## src/rtl/instruction_fetch_unit.sv

```systemverilog
// -----------------------------------------------------------------------------
// instruction_fetch_unit
//
// Requester side of the instruction-memory interface. This block owns the PC,
// drives it to a combinational read-only instruction memory, and captures the
// returned words into a small prefetch FIFO. The head FIFO entry is presented
// to the IF/ID boundary as {instruction, PC, PC+4} over a valid/ready
// handshake. Redirects from later stages flush the FIFO and restart fetch.
//
// Parameters:
//   RESET_PC  PC loaded on reset (word-aligned)
//   DEPTH     prefetch FIFO entries (power of two, 2..16)
//
// Ports:
//   Clk            in   clock, rising-edge
//   Reset          in   synchronous active-high reset
//   Address        out  [31:0] byte address to memory (the PC register)
//   Instruction    in   [31:0] word returned by memory for Address
//   redirect_valid in   restart fetch at redirect_pc this cycle
//   redirect_pc    in   [31:0] redirect target (bits [1:0] cleared)
//   out_valid      out  head FIFO entry is valid
//   out_ready      in   consumer accepts head entry
//   out_instr      out  [31:0] head instruction (0 when empty)
//   out_pc         out  [31:0] head PC (0 when empty)
//   out_pc_plus4   out  [31:0] head PC + 4 (0 when empty)
//   align_err      out  sticky misaligned-redirect flag
//   fetch_count    out  [31:0] FIFO pushes since reset
// -----------------------------------------------------------------------------
module instruction_fetch_unit #(
  parameter logic [31:0] RESET_PC = 32'h0000_0000,
  parameter int          DEPTH    = 4
) (
  input  logic        Clk,
  input  logic        Reset,
  output logic [31:0] Address,
  input  logic [31:0] Instruction,
  input  logic        redirect_valid,
  input  logic [31:0] redirect_pc,
  output logic        out_valid,
  input  logic        out_ready,
  output logic [31:0] out_instr,
  output logic [31:0] out_pc,
  output logic [31:0] out_pc_plus4,
  output logic        align_err,
  output logic [31:0] fetch_count
);

  localparam int             AW      = $clog2(DEPTH);
  localparam logic [AW:0]    L_DEPTH = (AW+1)'(DEPTH);

  logic [31:0]   r_pc;
  logic [AW:0]   r_count;
  logic [AW-1:0] r_head;
  logic [AW-1:0] r_tail;
  logic          r_align_err;
  logic [31:0]   r_fetch_count;

  // FIFO storage is data only; it is never reset, emptiness is tracked by r_count.
  logic [31:0]   r_fifo_instr [DEPTH];
  logic [31:0]   r_fifo_pc    [DEPTH];

  logic          w_valid;
  logic          w_pop;
  logic          w_fetch_en;
  logic          w_push;
  logic [31:0]   w_head_instr;
  logic [31:0]   w_head_pc;

  assign w_valid    = (r_count != '0);
  assign w_pop      = w_valid && out_ready;
  // A full FIFO can still accept a word when the head leaves in the same cycle.
  assign w_fetch_en = (r_count < L_DEPTH) || w_pop;
  assign w_push     = w_fetch_en && !redirect_valid;

  assign w_head_instr = r_fifo_instr[r_head];
  assign w_head_pc    = r_fifo_pc[r_head];

  // Address comes straight from the PC register: no path from out_ready.
  assign Address      = r_pc;
  assign out_valid    = w_valid;
  assign out_instr    = w_valid ? w_head_instr : 32'd0;
  assign out_pc       = w_valid ? w_head_pc    : 32'd0;
  assign out_pc_plus4 = w_valid ? (w_head_pc + 32'd4) : 32'd0;
  assign align_err    = r_align_err;
  assign fetch_count  = r_fetch_count;

  always_ff @(posedge Clk) begin
    if (Reset) begin
      r_pc          <= RESET_PC;
      r_count       <= '0;
      r_head        <= '0;
      r_tail        <= '0;
      r_align_err   <= 1'b0;
      r_fetch_count <= 32'd0;
    end else if (redirect_valid) begin
      // Redirect flushes everything, including an entry popped this cycle.
      r_pc    <= {redirect_pc[31:2], 2'b00};
      r_count <= '0;
      r_head  <= '0;
      r_tail  <= '0;
      if (redirect_pc[1:0] != 2'b00) begin
        r_align_err <= 1'b1;
      end
    end else begin
      if (w_push) begin
        r_pc          <= r_pc + 32'd4;
        r_tail        <= r_tail + 1'b1;
        r_fetch_count <= r_fetch_count + 32'd1;
      end
      if (w_pop) begin
        r_head <= r_head + 1'b1;
      end
      case ({w_push, w_pop})
        2'b10:   r_count <= r_count + 1'b1;
        2'b01:   r_count <= r_count - 1'b1;
        default: r_count <= r_count;
      endcase
    end
  end

  always_ff @(posedge Clk) begin
    if (w_push) begin
      r_fifo_instr[r_tail] <= Instruction;
      r_fifo_pc[r_tail]    <= r_pc;
    end
  end

endmodule

```

## config.mk

```make
export PLATFORM = ihp-sg13g2
export DESIGN_NAME = instruction_fetch_unit
export DESIGN_NICKNAME = d
export VERILOG_FILES = /design/src/rtl/instruction_fetch_unit.sv
export SDC_FILE = /design/constraint.sdc
export NUM_CORES = 1
export LEC_CHECK = 0
export ABC_AREA = 1
export BUFFER_PORTS_ARGS = -buffer_cell sg13g2_buf_2
export CAP_MARGIN = 20
export CORE_UTILIZATION = 50
export DETAILED_ROUTE_END_ITERATION = 6
export GPL_TIMING_DRIVEN = 1
export PLACE_DENSITY = 0.72
export SLEW_MARGIN = 25
export SYNTH_ARGS = -nofsm -noshare
export SYNTH_HDL_FRONTEND = slang
export SYNTH_SLANG_ARGS = --single-unit
export TNS_END_PERCENT = 50
```

## constraint.sdc

```tcl
create_clock -name Clk -period 3.64 [get_ports Clk]
set_input_delay 0.364 -clock Clk [delete_from_list [all_inputs] [get_ports Clk]]
set_output_delay 0.364 -clock Clk [all_outputs]
set_load 0.02 [all_outputs]
```

# [Word level (Yosys, flattened, before mapping)]
# Memories as Yosys holds them, arrays and structs flattened. A register that Yosys moved wholly into a read port is not among the register bits.
# Cells that the tools add are included.
[word_totals] word_cells=43 out_inout_bits=162 ram_bits=256 inputBits=68 reg_bits=72 latchBits=0 mem_bits_ro=0 memories=2
[memory_table] name="r_fifo_instr" depth=4 word_bits=32 rd=1 rd_clocked_by_memory_dff=1 write_ports=1 line="59" rtl="logic [31:0] r_fifo_instr [DEPTH];"
[memory_table] name="r_fifo_pc" depth=4 word_bits=32 rd=1 rd_clocked_by_memory_dff=1 write_ports=1 line="60" rtl="logic [31:0] r_fifo_pc [DEPTH];"
[classes] n_lt_le_gt_ge=1 shifts=0 mux=12 add_sub_neg=7 div=0 n_eq_ne=2 mul=0 n_bitwise=1 reduce_logical=11
[op_table] operator="$mux W32" count=5
[op_table] operator="$add A32 B3 Y32 const B" count=2
[op_table] operator="$add A32 B1 Y32 const B" count=1
[op_table] operator="$mux W2" count=4
[op_table] operator="$pmux W3 S2" count=1
[op_table] operator="$reduce_bool A2 Y1" count=3
[op_table] operator="$add A2 B1 Y2 const B" count=2
[op_table] operator="$reduce_and A2 Y1" count=2
[op_table] operator="$add A3 B1 Y3 const B" count=1
[op_table] operator="$lt A3 B3 Y1 const B" count=1
[op_table] operator="$reduce_bool A3 Y1" count=1
[op_table] operator="$sub A3 B1 Y3 const B" count=1
[op_table] operator="$eq A2 B1 Y1 const B" count=1
[op_table] operator="$eq A2 B2 Y1 const B" count=1
[op_table] operator="$logic_and A1 B1 Y1" count=2
[op_table] operator="$mux W1" count=2
[op_table] operator="$reduce_or A2 Y1" count=1
[op_table] operator="$logic_not A1 Y1" count=1
[op_table] operator="$logic_or A1 B1 Y1" count=1
[op_table] operator="$not A1 Y1" count=1

# [Depth between registers and ports, before layout]
# Gate-level depths: netlist (run 1).
[logic_depth] word_depth=6 ltp_mapped=27 depth_no_buf=26

# [Worst setup path before layout (run 1)]
# Ideal clock, no wire load.
[synth_timing] path_kind="register -> output" start="register with a tool-made name" end="output port out_pc_plus4[31]" required_ns=3.276 path_stages_with_launch=17 setup_slack_ns=1.028 arrival_ns=2.248 path_cell_list="dfrbpq_1 -> buf_4 -> buf_4 -> buf_2 -> buf_2 -> buf_1 -> buf_2 -> buf_1 -> buf_1 -> buf_1 -> buf_1 -> a21oi_1 -> o21ai_1 -> nand2_1 -> nor2_1 -> o21ai_1 -> nand2_1"
[synth_rtl] element="end, declared" line="43" rtl="output logic [31:0] out_pc_plus4,"

==> results of run 1 <==
## layout make-up
| type | instances | area (µm²) |
|---|---|---|
| timing repair buffer | 416 | 3480 |
| multi-input combinational | 1298 | 11200 |
| sequential | 320 | 15700 |
| fill | 3054 | 21300 |
| tie | 326 | 2370 |
| clock buffer | 49 | 2030 |
| inverter | 198 | 1100 |
## per-stage QoR
stage	instances	TNS [ns]
floorplan	2274	0
global placement	2541	0
detailed placement	2541	0
CTS	2591	0
global route	2607	-0.0182
finish	2607	0
## how the worst max path moves through the flow
stage                                   to  slack [ns]  depth (start not counted)
after CTS                 out_pc_plus4[31]       0.009                         24
after global routing      out_pc_plus4[21]       -0.02                         31
after detailed placement  out_pc_plus4[31]        0.24                         26
final                     out_pc_plus4[21]        0.28                         23
after floorplan           out_pc_plus4[31]        1.03                         16
after global placement    out_pc_plus4[31]        0.38                         26
## cells in the final DEF (no fill, tap or decap), types with 59 or more instances in the layout
cell,n
inv_1,193
nand2b_1,64
nor3_1,59
tiehi,320
nor2_1,151
nand2_1,329
nand3_1,97
a21oi_1,209
o21ai_1,271
buf_1,186
buf_2,226
dfrbpq_1,319
## sequential cells by signal (all words and copies together), names as in the netlist, named ones only
register / cells
Address: 30
fetch_count: 32
r_tail: 2
r_fifo_pc: 120
r_fifo_instr: 128
r_head: 2
r_count: 3
align_err: 1
## routing by layer
metal | GRT usage (%) | vias up | share of wire [%] | wire (µm)
Metal1 | - | 7630 | - | -
Metal2 | 23.9 | 6445 | 52 | 30800
Metal3 | 16.6 | 266 | 46 | 27200
Metal4 | 0.107 | 0 | 2.5 | 1470
Metal5 | 0 | - | 0 | 0
## power breakdown
group | total [µW] | switching (µW) | internal, µW
clock | 2770 | 994 | 1770
sequential | 5290 | 117 | 5170
combinational | 669 | 415 | 254
## kinds of logic (layout without fill, tap and decap cells)
| logic type | Yosys count | after routing | synth area share (%) |
|---|---|---|---|
| other cells | 2 | 326 | 0.0501 |
| buf+inv | 330 | 663 | 7.21 |
| xor+xnor | 5 | 5 | 0.251 |
| flops | 320 | 320 | 54.1 |
| compound gates | 511 | 511 | 16.2 |
| mux | 8 | 8 | 0.501 |
| simple gates | 774 | 774 | 21.7 |
## worst min-delay path, stage by stage
cell and delay (ns):
buf_2 0.06, nand3_1 0.04, nand2_1 0.05
## repair_timing
item	CTS	global route
hold buffers	0	0
gates resized for setup	2	14
setup endpoints to repair	4	8
setup buffers	1	16
pin swaps	2	4
==> results list, run 1 <==
- Run status: completed
- For the worst-skew pair, the clock arrives at the later sink with an insertion delay of 0.31 ns.
- The die covers around 0.076 mm².
* Share of the synthesized area in the top cell type: 54.1%
- Cell family contributing the most delay on the critical path: buffers and inverters
- Final design utilization: between 60% and 70%
- Setup ws final: 0.285 ns
- Maximum cell stage delay along the critical path: 0.22 ns
- The number of antenna violations at the first check in global routing is 0.
* Depth of the worst register-to-register path: 21
- Largest cells by area after synthesis: dfrbpq_1 (54%), o21ai_1 (8.5%), nand2_1 (8.3%), a21oi_1 (6.6%), nor2_1 (3.9%)
* Antenna viol nets, final: 0
- Synth unique cells: 32
* Startpoint of the tightest hold check path: redirect_pc[4]
- Clock-pin slew was measured on the worst setup and hold paths at 0.03 ns.
- For the worst setup path, the data arrival time is 2.99 ns.
* Sequential area share after synthesis: 54.1%
- CP Cell Sequence: buf_1, buf_1, buf_1, buf_1, mux2_1, a21oi_1, nand2b_2, nor2_2, nand2_2, nor2_2, nand4_1, buf_1, buf_1, buf_1, buf_1, buf_1, buf_1, buf_1, buf_1, buf_1, nand2_1, a21oi_2, buf_2
- Hold is met by around 0.25 ns.
- Number of register bits inferred by synthesis: 320
* Growth of design area from synthesis to finish: 23.8%
* Via-per-instance ratio: 5.50
- Worst slack at placement: around 0.24 ns
* Per-instance average area after synthesis: approximately 15 µm²
- CTS tree: built
* Worst slew margin relative to its limit: between 80% and 90%
* Ant. Diodes: 0
- Worst hold path type: in -> reg
* Final number of hold-violating endpoints: 0
- Max-cap check violation count: 0
- Number of detailed-routing iterations run before antenna repair: 5
- In the global route stage, overall resource usage came out at about a tenth.
- Fraction of layout instances using a drive strength above 1: 12.5%
* Data required time of the critical path: approximately 3.3 ns
- Initial core utilization: 50.7%
- Critical path launch point type: flip-flop
* Routed wire length per instance: 22.8 µm
* Reg2reg start: Address[4]
- Counting instances in the post-synthesis netlist gives the leading cell types as nand2_1 (333), dfrbpq_1 (320), o21ai_1 (271), a21oi_1 (211), inv_1 (193).
- The die is 276 µm wide.
* Aggregate global routing overflow: 0
* Total number of vias: 14300
- The analysis attributes to cell leakage a power of 1.50 µW.
- RePlAce Congestion: 0.546
- STA classifies the critical path endpoint as an output port.
- For this floorplan the total number of well-tap instances is 0.
- Max IR drop VDD: 3030 µV
- The first global-routing pass estimated 93100 µm of wire.
- Number of max-fanout violations in the final report: 0
- Maximum fanout along the worst path: 8
- Power per standard cell area: around 240 mW/mm²
- Maximum buffer depth of the clock tree: 3
- Buffers inserted during clock tree synthesis total between 40 and 50.
- Core area: 0.0572 mm²
- Counting I/O delays and the setup requirement, the final critical path takes 3.36 ns.
* Remaining design rule violation count: 0
- Post-place instance area: 0.0336 mm²
- Cell mode on critical path: buf_1
* Number of cells on the worst hold path: 3
- The net count of the finished layout is 2677.
- CTS H-tree lvls: 3
* Total standard cell area after synthesis: 0.0290 mm²
- FMAX: 298 MHz
* Yosys warns: 1
- The max-slew violation count came to 0.
* Cell type with the highest aggregate area in the netlist: dfrbpq_1
- Summed over all layers, the routed wires come to 59500 µm.
- Post-route cell area: between 0.03 and 0.04 mm²
- Setup violations remaining at the end of the flow were counted as 0.
- Io pins: 230
- WS Path Type: reg -> out
* Total Power Consumption: between 8000 and 9000 µW
- Leading cell type by number of instances after synthesis: nand2_1
* Crit path buf inv count: 14
- CTS placed an instance of buf_8 at the clock tree root.
* HPWL after detailed placement: 47300 µm
- The most used flip-flop cell after synthesis is dfrbpq_1.
- Endpoint of the most critical register-to-register path: Address[28]
- Across the routed clock network, the largest skew measured is between 0.005 and 0.006 ns.
- Starting DRT DRC Count: a little under 700
- The worst path uses 92.2% of the clock period.
- For the pin with the worst max-slew slack, the measured transition is around 0.41 ns.
* Cells after synthesis: 1950
- Number of clock sinks seen by CTS: 320
- Maximum number of pins on one net before global-route repair: 9
- Critical path's slowest cell: dfrbpq_2
- Number of global-route vias before repair: 14500
* Number of port buffers: 223
- Register-to-register path setup slack: 0.91 ns
- Site Rows: 63
* Die height: 276 µm
- The path with the worst hold slack has its endpoint at Address[4].
(Power assumes the default switching activity.)
==> run 2: changes to the inputs <==
Settings changed: CTS_BUF_LIST from default to sg13g2_buf_4.
==> results list, run 2 (synthesis gave the netlist of run 1 again) <==
- Site Rows: 63 (unchanged)
- The required time of the critical path is 3.28 ns (about the same).
- Data arrival at the endpoint of the critical path: 3.02 ns (was 2.99 ns)
- HPWL after detailed placement: 47300 µm (unchanged)
* Critical path's slowest cell: dfrbpq_2 (unchanged)
- Worst hold path type: in -> reg (unchanged)
- Violations in the final reports: max-fanout violations
- The critical path buffer and inverter count is 8 (was 14).
- The global-route wire length before repair is 93500 µm (was 93100 µm).
- Hold Path Sink: Address[4] (unchanged)
* Remaining design rule violation count: 0 (unchanged)
- Global-route total usage across every layer: 10.1% (was 9.99%)
- Number of nets in the finished design: 2700 (was 2677)
- The peak ir drop on the vdd network is 3430 µV (was 3030 µV).
- WS Path Type: reg -> out (unchanged)
* Maximum cell stage delay along the critical path: 0.22 ns (about the same)
* Fillers: 3144 (was 3054)
- The reported max-cap violation count is 0 (unchanged).
- Startpoint of the tightest hold check path: redirect_pc[4] (unchanged)
* Endpoint of the most critical register-to-register path: Address[28] (unchanged)
- The starting density of the core came to 50.7% (unchanged).
- Most frequent cells in the layout: nand2_1 (329), tiehi (320), dfrbpq_1 (318) (was nand2_1 (329), tiehi (320), dfrbpq_1 (319)).
- Power per standard cell area: 218 mW/mm² (was 243 mW/mm²)
- The placement-stage cell area is 0.0336 mm² (unchanged).
- Slew Viols, Final: 0 (unchanged)
* Worst slew margin relative to its limit: 83.0% (was 83.5%)
* Total number of vias: 14400 (was 14300)
- The port buffer count was 223 (unchanged).
* Number of clock sinks seen by CTS: 320 (unchanged)
- Post-route worst hold slack: 0.122 ns (was 0.248 ns)
- The die height was 276 µm (unchanged).
- The register name with the most flops is r_fifo_instr (unchanged).
* Total Power Consumption: 7660 µW (was 8730 µW)
* Register-to-register path setup slack: 0.87 ns (was 0.91 ns)
- Number of flip-flops in the largest register: 128 (unchanged)
* Growth of design area from synthesis to finish: 21.4% (was 23.8%)
* Latest clock arrival within the worst-skew pair: 0.43 ns (was 0.31 ns)
- Maximum buffer depth of the clock tree: 3 (unchanged)
* Maximum number of pins on one net before global-route repair: 17 (was 9)
- GRT Metal3 Usage: 16.5% (was 16.6%)
- The leakage component of the power is 1.51 µW (was 1.50 µW).
- Reg2reg start: Address[4] (unchanged)
* Aggregate global routing overflow: 0 (unchanged)
- FMAX: 295 MHz (was 298 MHz)
- Via-per-instance ratio: 5.41 (was 5.50)
- The horizontal die dimension is 276 µm (unchanged).
* Min cycle time layout: 3.39 ns (was 3.36 ns)
- The total core area is 0.0572 mm² (unchanged).
- The critical path endpoint category is an output port (unchanged).
* Starting DRT DRC Count: 652 (was 673)
- The clock tree from TritonCTS was built (unchanged).
- The count of inserted tapcells is 0 (unchanged).
- The remaining antenna violation count after routing was 0 (unchanged).
- Routed wire length per instance: 22.4 µm (was 22.8 µm)
- The TritonCTS buffer count was 75 (was 49).
* Pin slew with the least headroom to its limit: 0.426 ns (was 0.414 ns)
- The most common cell after layout, fill and taps aside is nand2_1 (unchanged).
* Metal4 usage: 0.0282% (was 0.107%)
- CP Cell Sequence: buf_1, buf_2, buf_2, buf_1, buf_1, mux2_1, a21oi_1, nand2b_2, nor2_2, nand2_2, nor2_2, nand4_1, nor2_2, buf_8, nand2_1, inv_2, nand3_1, nor2_2, nor2b_1, nor3_1, buf_2 (was buf_1, buf_1, buf_1, buf_1, mux2_1, a21oi_1, nand2b_2, nor2_2, nand2_2, nor2_2, nand4_1, buf_1, buf_1, buf_1, buf_1, buf_1, buf_1, buf_1, buf_1, buf_1, nand2_1, a21oi_2, buf_2).
- The layer with the highest usage after global routing is Metal2 (unchanged).
- Number of cells on the worst hold path: 3 (unchanged)
* GR Layer Usage Metal2: 24.5% (was 23.9%)
- Root buffer cell: buf_4 (was buf_8)
- Io pins: 230 (unchanged)
- Antenna violations before repair: 0 (unchanged)
- Worst-path clk slew: 0.05 ns (was 0.03 ns)
- The hold violation count in the final report is 0 (unchanged).
- The final weighted congestion in routability-driven placement came to 0.546 (unchanged).
* Cell mode on critical path: nor2_2 (was buf_1)
* Post-detailed-routing wire length: 59800 µm (was 59500 µm)
- Post-route cell area: 0.0352 mm² (was 0.0359 mm²)
- CTS H-tree lvls: 4 (was 3)
- The number of cell instances on the worst register-to-register path came to 21 (unchanged).
* Final setup violation count: 0 (unchanged)
- Fin Clk Skew: 0.0172 ns (was 0.00563 ns)
- The area enclosed by the die boundary came to 0.0760 mm² (unchanged).
- The final clock period utilization by the worst path is 93.0% (was 92.2%).
* Number of global-route vias before repair: 14600 (was 14500)
- Fraction of layout instances using a drive strength above 1: 13.8% (was 12.5%)
- The startpoint class of the critical path is a flip-flop (unchanged).
- The number of max-fanout violations in the final report came to 1 (was 0).
* Maximum fanout along the worst path: 8 (unchanged)
- Run status: finished, violations left (was completed)
- Number of detailed-routing iterations run before antenna repair: 4 (was 5)
- Cell family contributing the most delay on the critical path: simple AND/OR/NAND/NOR gates (was buffers and inverters)
- Ant. Diodes: 0 (unchanged)
- Setup TNS after final layout: 0 ns (unchanged)
-- run 2: cell types whose count changed in the layout (fill, tap and decap cells not counted), sizes merged --
cell,change
buf,+29
inv,+28
-- run 2: worst register-to-register path: cells and delay by family, from the launching register on --
| kind | cells | stage delay, ns |
|---|---|---|
| AND/OR/NAND/NOR | 18 | 2.07 |
| AO/OA/AOI/OAI | 1 | 0.07 |
| buffers and inverters | 2 | 0.27 |
| flip-flops | 1 | 0.21 |
-- run 2: worst max-delay path by stage --
stage          cells past startpoint                to
2_1_floorplan                     16  out_pc_plus4[31]
3_5_place_dp                      26  out_pc_plus4[31]
4_1_cts                           28  out_pc_plus4[31]
6_report                          21  out_pc_plus4[29]
5_1_grt                           28  out_pc_plus4[29]
3_3_place_gp                      26  out_pc_plus4[31]
-- run 2: area by class of cell --
class / count / area, µm² / share of cell area, %
sequential: 320 / 15700 / 44.6
multi-input combinational: 1298 / 11200 / 31.9
timing repair buffer: 413 / 3460 / 9.84
tie: 326 / 2370 / 6.73
clock buffer: 81 / 1180 / 3.34
inverter: 198 / 1100 / 3.13
clock inverter: 28 / 167 / 0.475
-- run 2: layer usage --
metal | routed length, µm | vias to the layer above
Metal1 | - | 7716
Metal2 | 31100 | 6466
Metal3 | 27200 | 232
Metal4 | 1500 | 0
Metal5 | 0 | -
-- run 2: power by group --
part	switching [µW]	total [µW]	internal, µW
combinational	415	669	254
clock	879	1720	842
sequential	116	5270	5150
total	1410	7660	6250
-- run 2: stage by stage --
| stage | util [%] | instances | setup slack (ns) |
|---|---|---|---|
| floorplan | - | 2274 | 1.03 |
| global placement | 58.9 | 2541 | 0.385 |
| detailed placement | 58.9 | 2541 | 0.244 |
| CTS | 61.3 | 2653 | 0.000465 |
| global route | 61.5 | 2664 | -0.0209 |
| finish | 61.5 | 2664 | 0.254 |
-- run 2: timing repair --
item                       in CTS  in global routing
setup buffers                   3                 11
setup endpoints to repair       6                 12
gates cloned                    0                  0
pin swaps                       2                  5
hold buffers                    0                  0
gates resized for setup         2                 18
==> run 3: changes to the inputs <==
Settings changed: CELL_PAD_IN_SITES_DETAIL_PLACEMENT from default to 0, CELL_PAD_IN_SITES_GLOBAL_PLACEMENT from default to 1, PLACE_DENSITY 0.72 to default, PLACE_DENSITY_LB_ADDON from default to 0.1.
==> results list, run 3 (synthesis gave the netlist of run 1 again) <==
- Run status: finished, violations left (unchanged)
- Violations in the final reports: max-fanout violations (unchanged)
- Antenna violations before repair: 0 (unchanged)
- The global-route wire length before repair came to 97000 µm (was 93500 µm).
- The register-to-register setup slack was 0.81 ns (was 0.87 ns).
- Cell count along the critical path: 27 (was 21)
* Number of port buffers: 223 (unchanged)
- The remaining max-slew budget at the tightest pin came to 68.4% (was 83.0%).
- The filler cell count in the final layout was 3143 (was 3144).
- Endpoint of the most critical register-to-register path: Address[28] (unchanged)
- Aggregate global routing overflow: 0 (unchanged)
* Number of global-route vias before repair: 14900 (was 14600)
- Io pins: 230 (unchanged)
- Final number of hold-violating endpoints: 0 (unchanged)
- Cell mode on critical path: nor2_2 (unchanged)
- CTS tree: built (unchanged)
- The count of inserted tapcells came to 0 (unchanged).
- Unrepaired setup endpoints after global routing: yes
- The pin count of the biggest net entering global routing is 17 (unchanged).
- Number of flip-flops in the largest register: 128 (unchanged)
- WS Path Type: reg -> out (unchanged)
- The endpoint of the most critical setup path was out_pc_plus4[28] (was out_pc_plus4[29]).
* Die area: 0.0760 mm² (unchanged)
- Routed wire length per instance: 23.1 µm (was 22.4 µm)
- The worst min-delay path category is in -> reg (unchanged).
* Die X: 276 µm (unchanged)
- Critical path launch point type: flip-flop (unchanged)
* Total number of vias: 14600 (was 14400)
- The launch point of the worst reg-to-reg path was Address[4] (unchanged).
- Fin Clk Skew: 0.0213 ns (was 0.0172 ns)
- The remaining antenna violation count after routing was 0 (unchanged).
* Leak pwr: 1.50 µW (was 1.51 µW)
* Core area: 0.0572 mm² (unchanged)
- Final setup violation count: 0 (unchanged)
- The iteration-0 DRC count of the detailed router was 663 (was 652).
- Biggest register: r_fifo_instr (unchanged)
- The critical path's top delay family is simple AND/OR/NAND/NOR gates (unchanged).
- The most common cell after layout, fill and taps aside was nand2_1 (unchanged).
- Maximum fanout along the worst path: 6 (was 8)
- Root buffer cell: buf_4 (unchanged)
- The number of core rows is 63 (unchanged).
- The post-detailed-placement half-perimeter wirelength came to 48700 µm (was 47300 µm).
* Data required time of the critical path: 3.28 ns (about the same)
* Via-per-instance ratio: 5.45 (was 5.41)
- Total Power Consumption: 7670 µW (was 7660 µW)
- FMAX: 293 MHz (was 295 MHz)
- Slew Viols, Final: 0 (unchanged)
- Final design utilization: 61.8% (was 61.5%)
- The antenna diode count was 0 (unchanged).
* Number of detailed-routing iterations run before antenna repair: 5 (was 4)
- The final critical-path required period is 3.42 ns (was 3.39 ns).
* Pin slew with the least headroom to its limit: 0.792 ns (was 0.426 ns)
- The reported max-cap violation count came to 0 (unchanged).
* RePlAce Congestion: 0.533 (was 0.546)
- Fraction of layout instances using a drive strength above 1: 14.0% (was 13.8%)
* Number of cells on the worst hold path: 3 (unchanged)
- Final Cycle Share: 93.9% (was 93.0%)
- Power per standard cell area: 217 mW/mm² (was 218 mW/mm²)
- The critical path endpoint category is an output port (unchanged).
- Initial core utilization: 50.7% (unchanged)
- The clock transition at the registers of the reported paths came to 0.05 ns (about the same).
* Number of nets in the finished design: 2724 (was 2700)
- The number of remaining DRC errors was 0 (unchanged).
* Growth of design area from synthesis to finish: 22.0% (was 21.4%)
* Maximum buffer depth of the clock tree: 3 (unchanged)
* Most frequent cells in the layout: nand2_1 (328), tiehi (320), dfrbpq_1 (319) (was nand2_1 (329), tiehi (320), dfrbpq_1 (318))
* Maximum cell stage delay along the critical path: 0.25 ns (was 0.22 ns)
- The number of max-fanout violations in the final report is 1 (unchanged).
* Latest clock arrival within the worst-skew pair: 0.43 ns (about the same)
- Depth of the worst register-to-register path: 21 (unchanged)
* Routed length on Metal3: 27400 µm (was 27200 µm)
* Crit path buf inv count: 5 (was 8)
- Max IR drop VDD: 8420 µV (was 3430 µV)
- Die height: 276 µm (unchanged)
- The detailed-routing wirelength on Metal2 was 33200 µm (was 31100 µm).
- The overall routing resource usage is 10.5% (was 10.1%).
- Metal4 routed wirelength: 1550 µm (was 1500 µm)
- Critical path's slowest cell: dfrbpq_2 (unchanged)
* Data arrival at the endpoint of the critical path: 3.05 ns (was 3.02 ns)
* CTS H-tree lvls: 4 (unchanged)
* Inserted Clock Buffers: 76 (was 75)
* Post-detailed-routing wire length: 62100 µm (was 59800 µm)
- Number of clock sinks seen by CTS: 320 (unchanged)
- The count of hold buffers inserted by post-cts repair came to 0 (unchanged).
## run 3: what timing repair did
| item | in CTS | in global routing |
|---|---|---|
| hold endpoints to repair | 0 | 0 |
| pin swaps | 2 | 11 |
| gates resized for setup | 8 | 22 |
| setup buffers | 7 | 30 |
| cloned | 0 | 0 |
| endpoints found under the setup margin | 7 | 13 |
## run 3: cell type report
cell class                      instances  area (µm²)  area share, %
Clock buffer                           81        1180           3.33
Inverter                              198        1100           3.12
Multi-Input combinational cell       1298       11200           31.8
Tie cell                              326        2370           6.70
Sequential cell                       320       15700           44.4
Clock inverter                         25         149          0.421
Timing Repair Buffer                  436        3630           10.3
## run 3: worst min-delay path by stage
stage / startpoint / end / slack (ns)
3_5_place_dp: r_fifo_instr[0][23] / r_fifo_instr[0][23] / 0.28
2_1_floorplan: r_fifo_instr[0][0] / r_fifo_instr[0][0] / 0.27
3_3_place_gp: r_fifo_instr[0][16] / r_fifo_instr[0][16] / 0.28
6_report: redirect_pc[10] / Address[10] / 0.12
5_1_grt: redirect_pc[10] / Address[10] / 0.06
4_1_cts: redirect_pc[10] / Address[10] / 0.09
## run 3: metal layers
layer   vias up  global-route usage, %  part of all wire [%]
Metal1     7762                      -                     -
Metal2     6624                   26.0                    53
Metal3      246                   16.9                    44
Metal4        0                  0.118                   2.5
Metal5        -                      0                     0
## run 3: worst reg2reg max path: stages (launching register included)
cell      delay (ns)
dfrbpq_1        0.22
inv_2           0.09
nor2_2          0.09
nand2_2         0.08
nor2_2          0.08
nand3_1         0.19
nor2_2          0.13
nand2_2         0.08
nor2_2          0.07
nand3_1         0.15
nor2_2          0.10
nand2_2         0.08
nor2_2          0.08
nand3_1         0.18
nor3_2          0.16
nand4_1         0.24
nor3_2          0.18
buf_1           0.18
nand3_1         0.12
nand2_1         0.06
nand3_1         0.09
a21oi_2         0.07
## run 3: metrics by stage
stage | area (µm²) | TNS [ns] | setup WS [ns] | std cells | hold WS, ns
finish | 35300 | 0 | 0.223 | 2684 | 0.120
global route | 35300 | -0.247 | -0.0731 | 2684 | 0.0599
CTS | 35000 | 0 | 0.00465 | 2654 | 0.0854
detailed placement | 33600 | 0 | 0.0707 | 2541 | 0.279
global placement | 33600 | 0 | 0.173 | 2541 | 0.275
floorplan | 31300 | 0 | 1.03 | 2274 | 0.266
## run 3: power by group
group,internal [µW],switching (µW)
logic,255,415
clock network,839,888
registers,5150,118
total,6250,1420
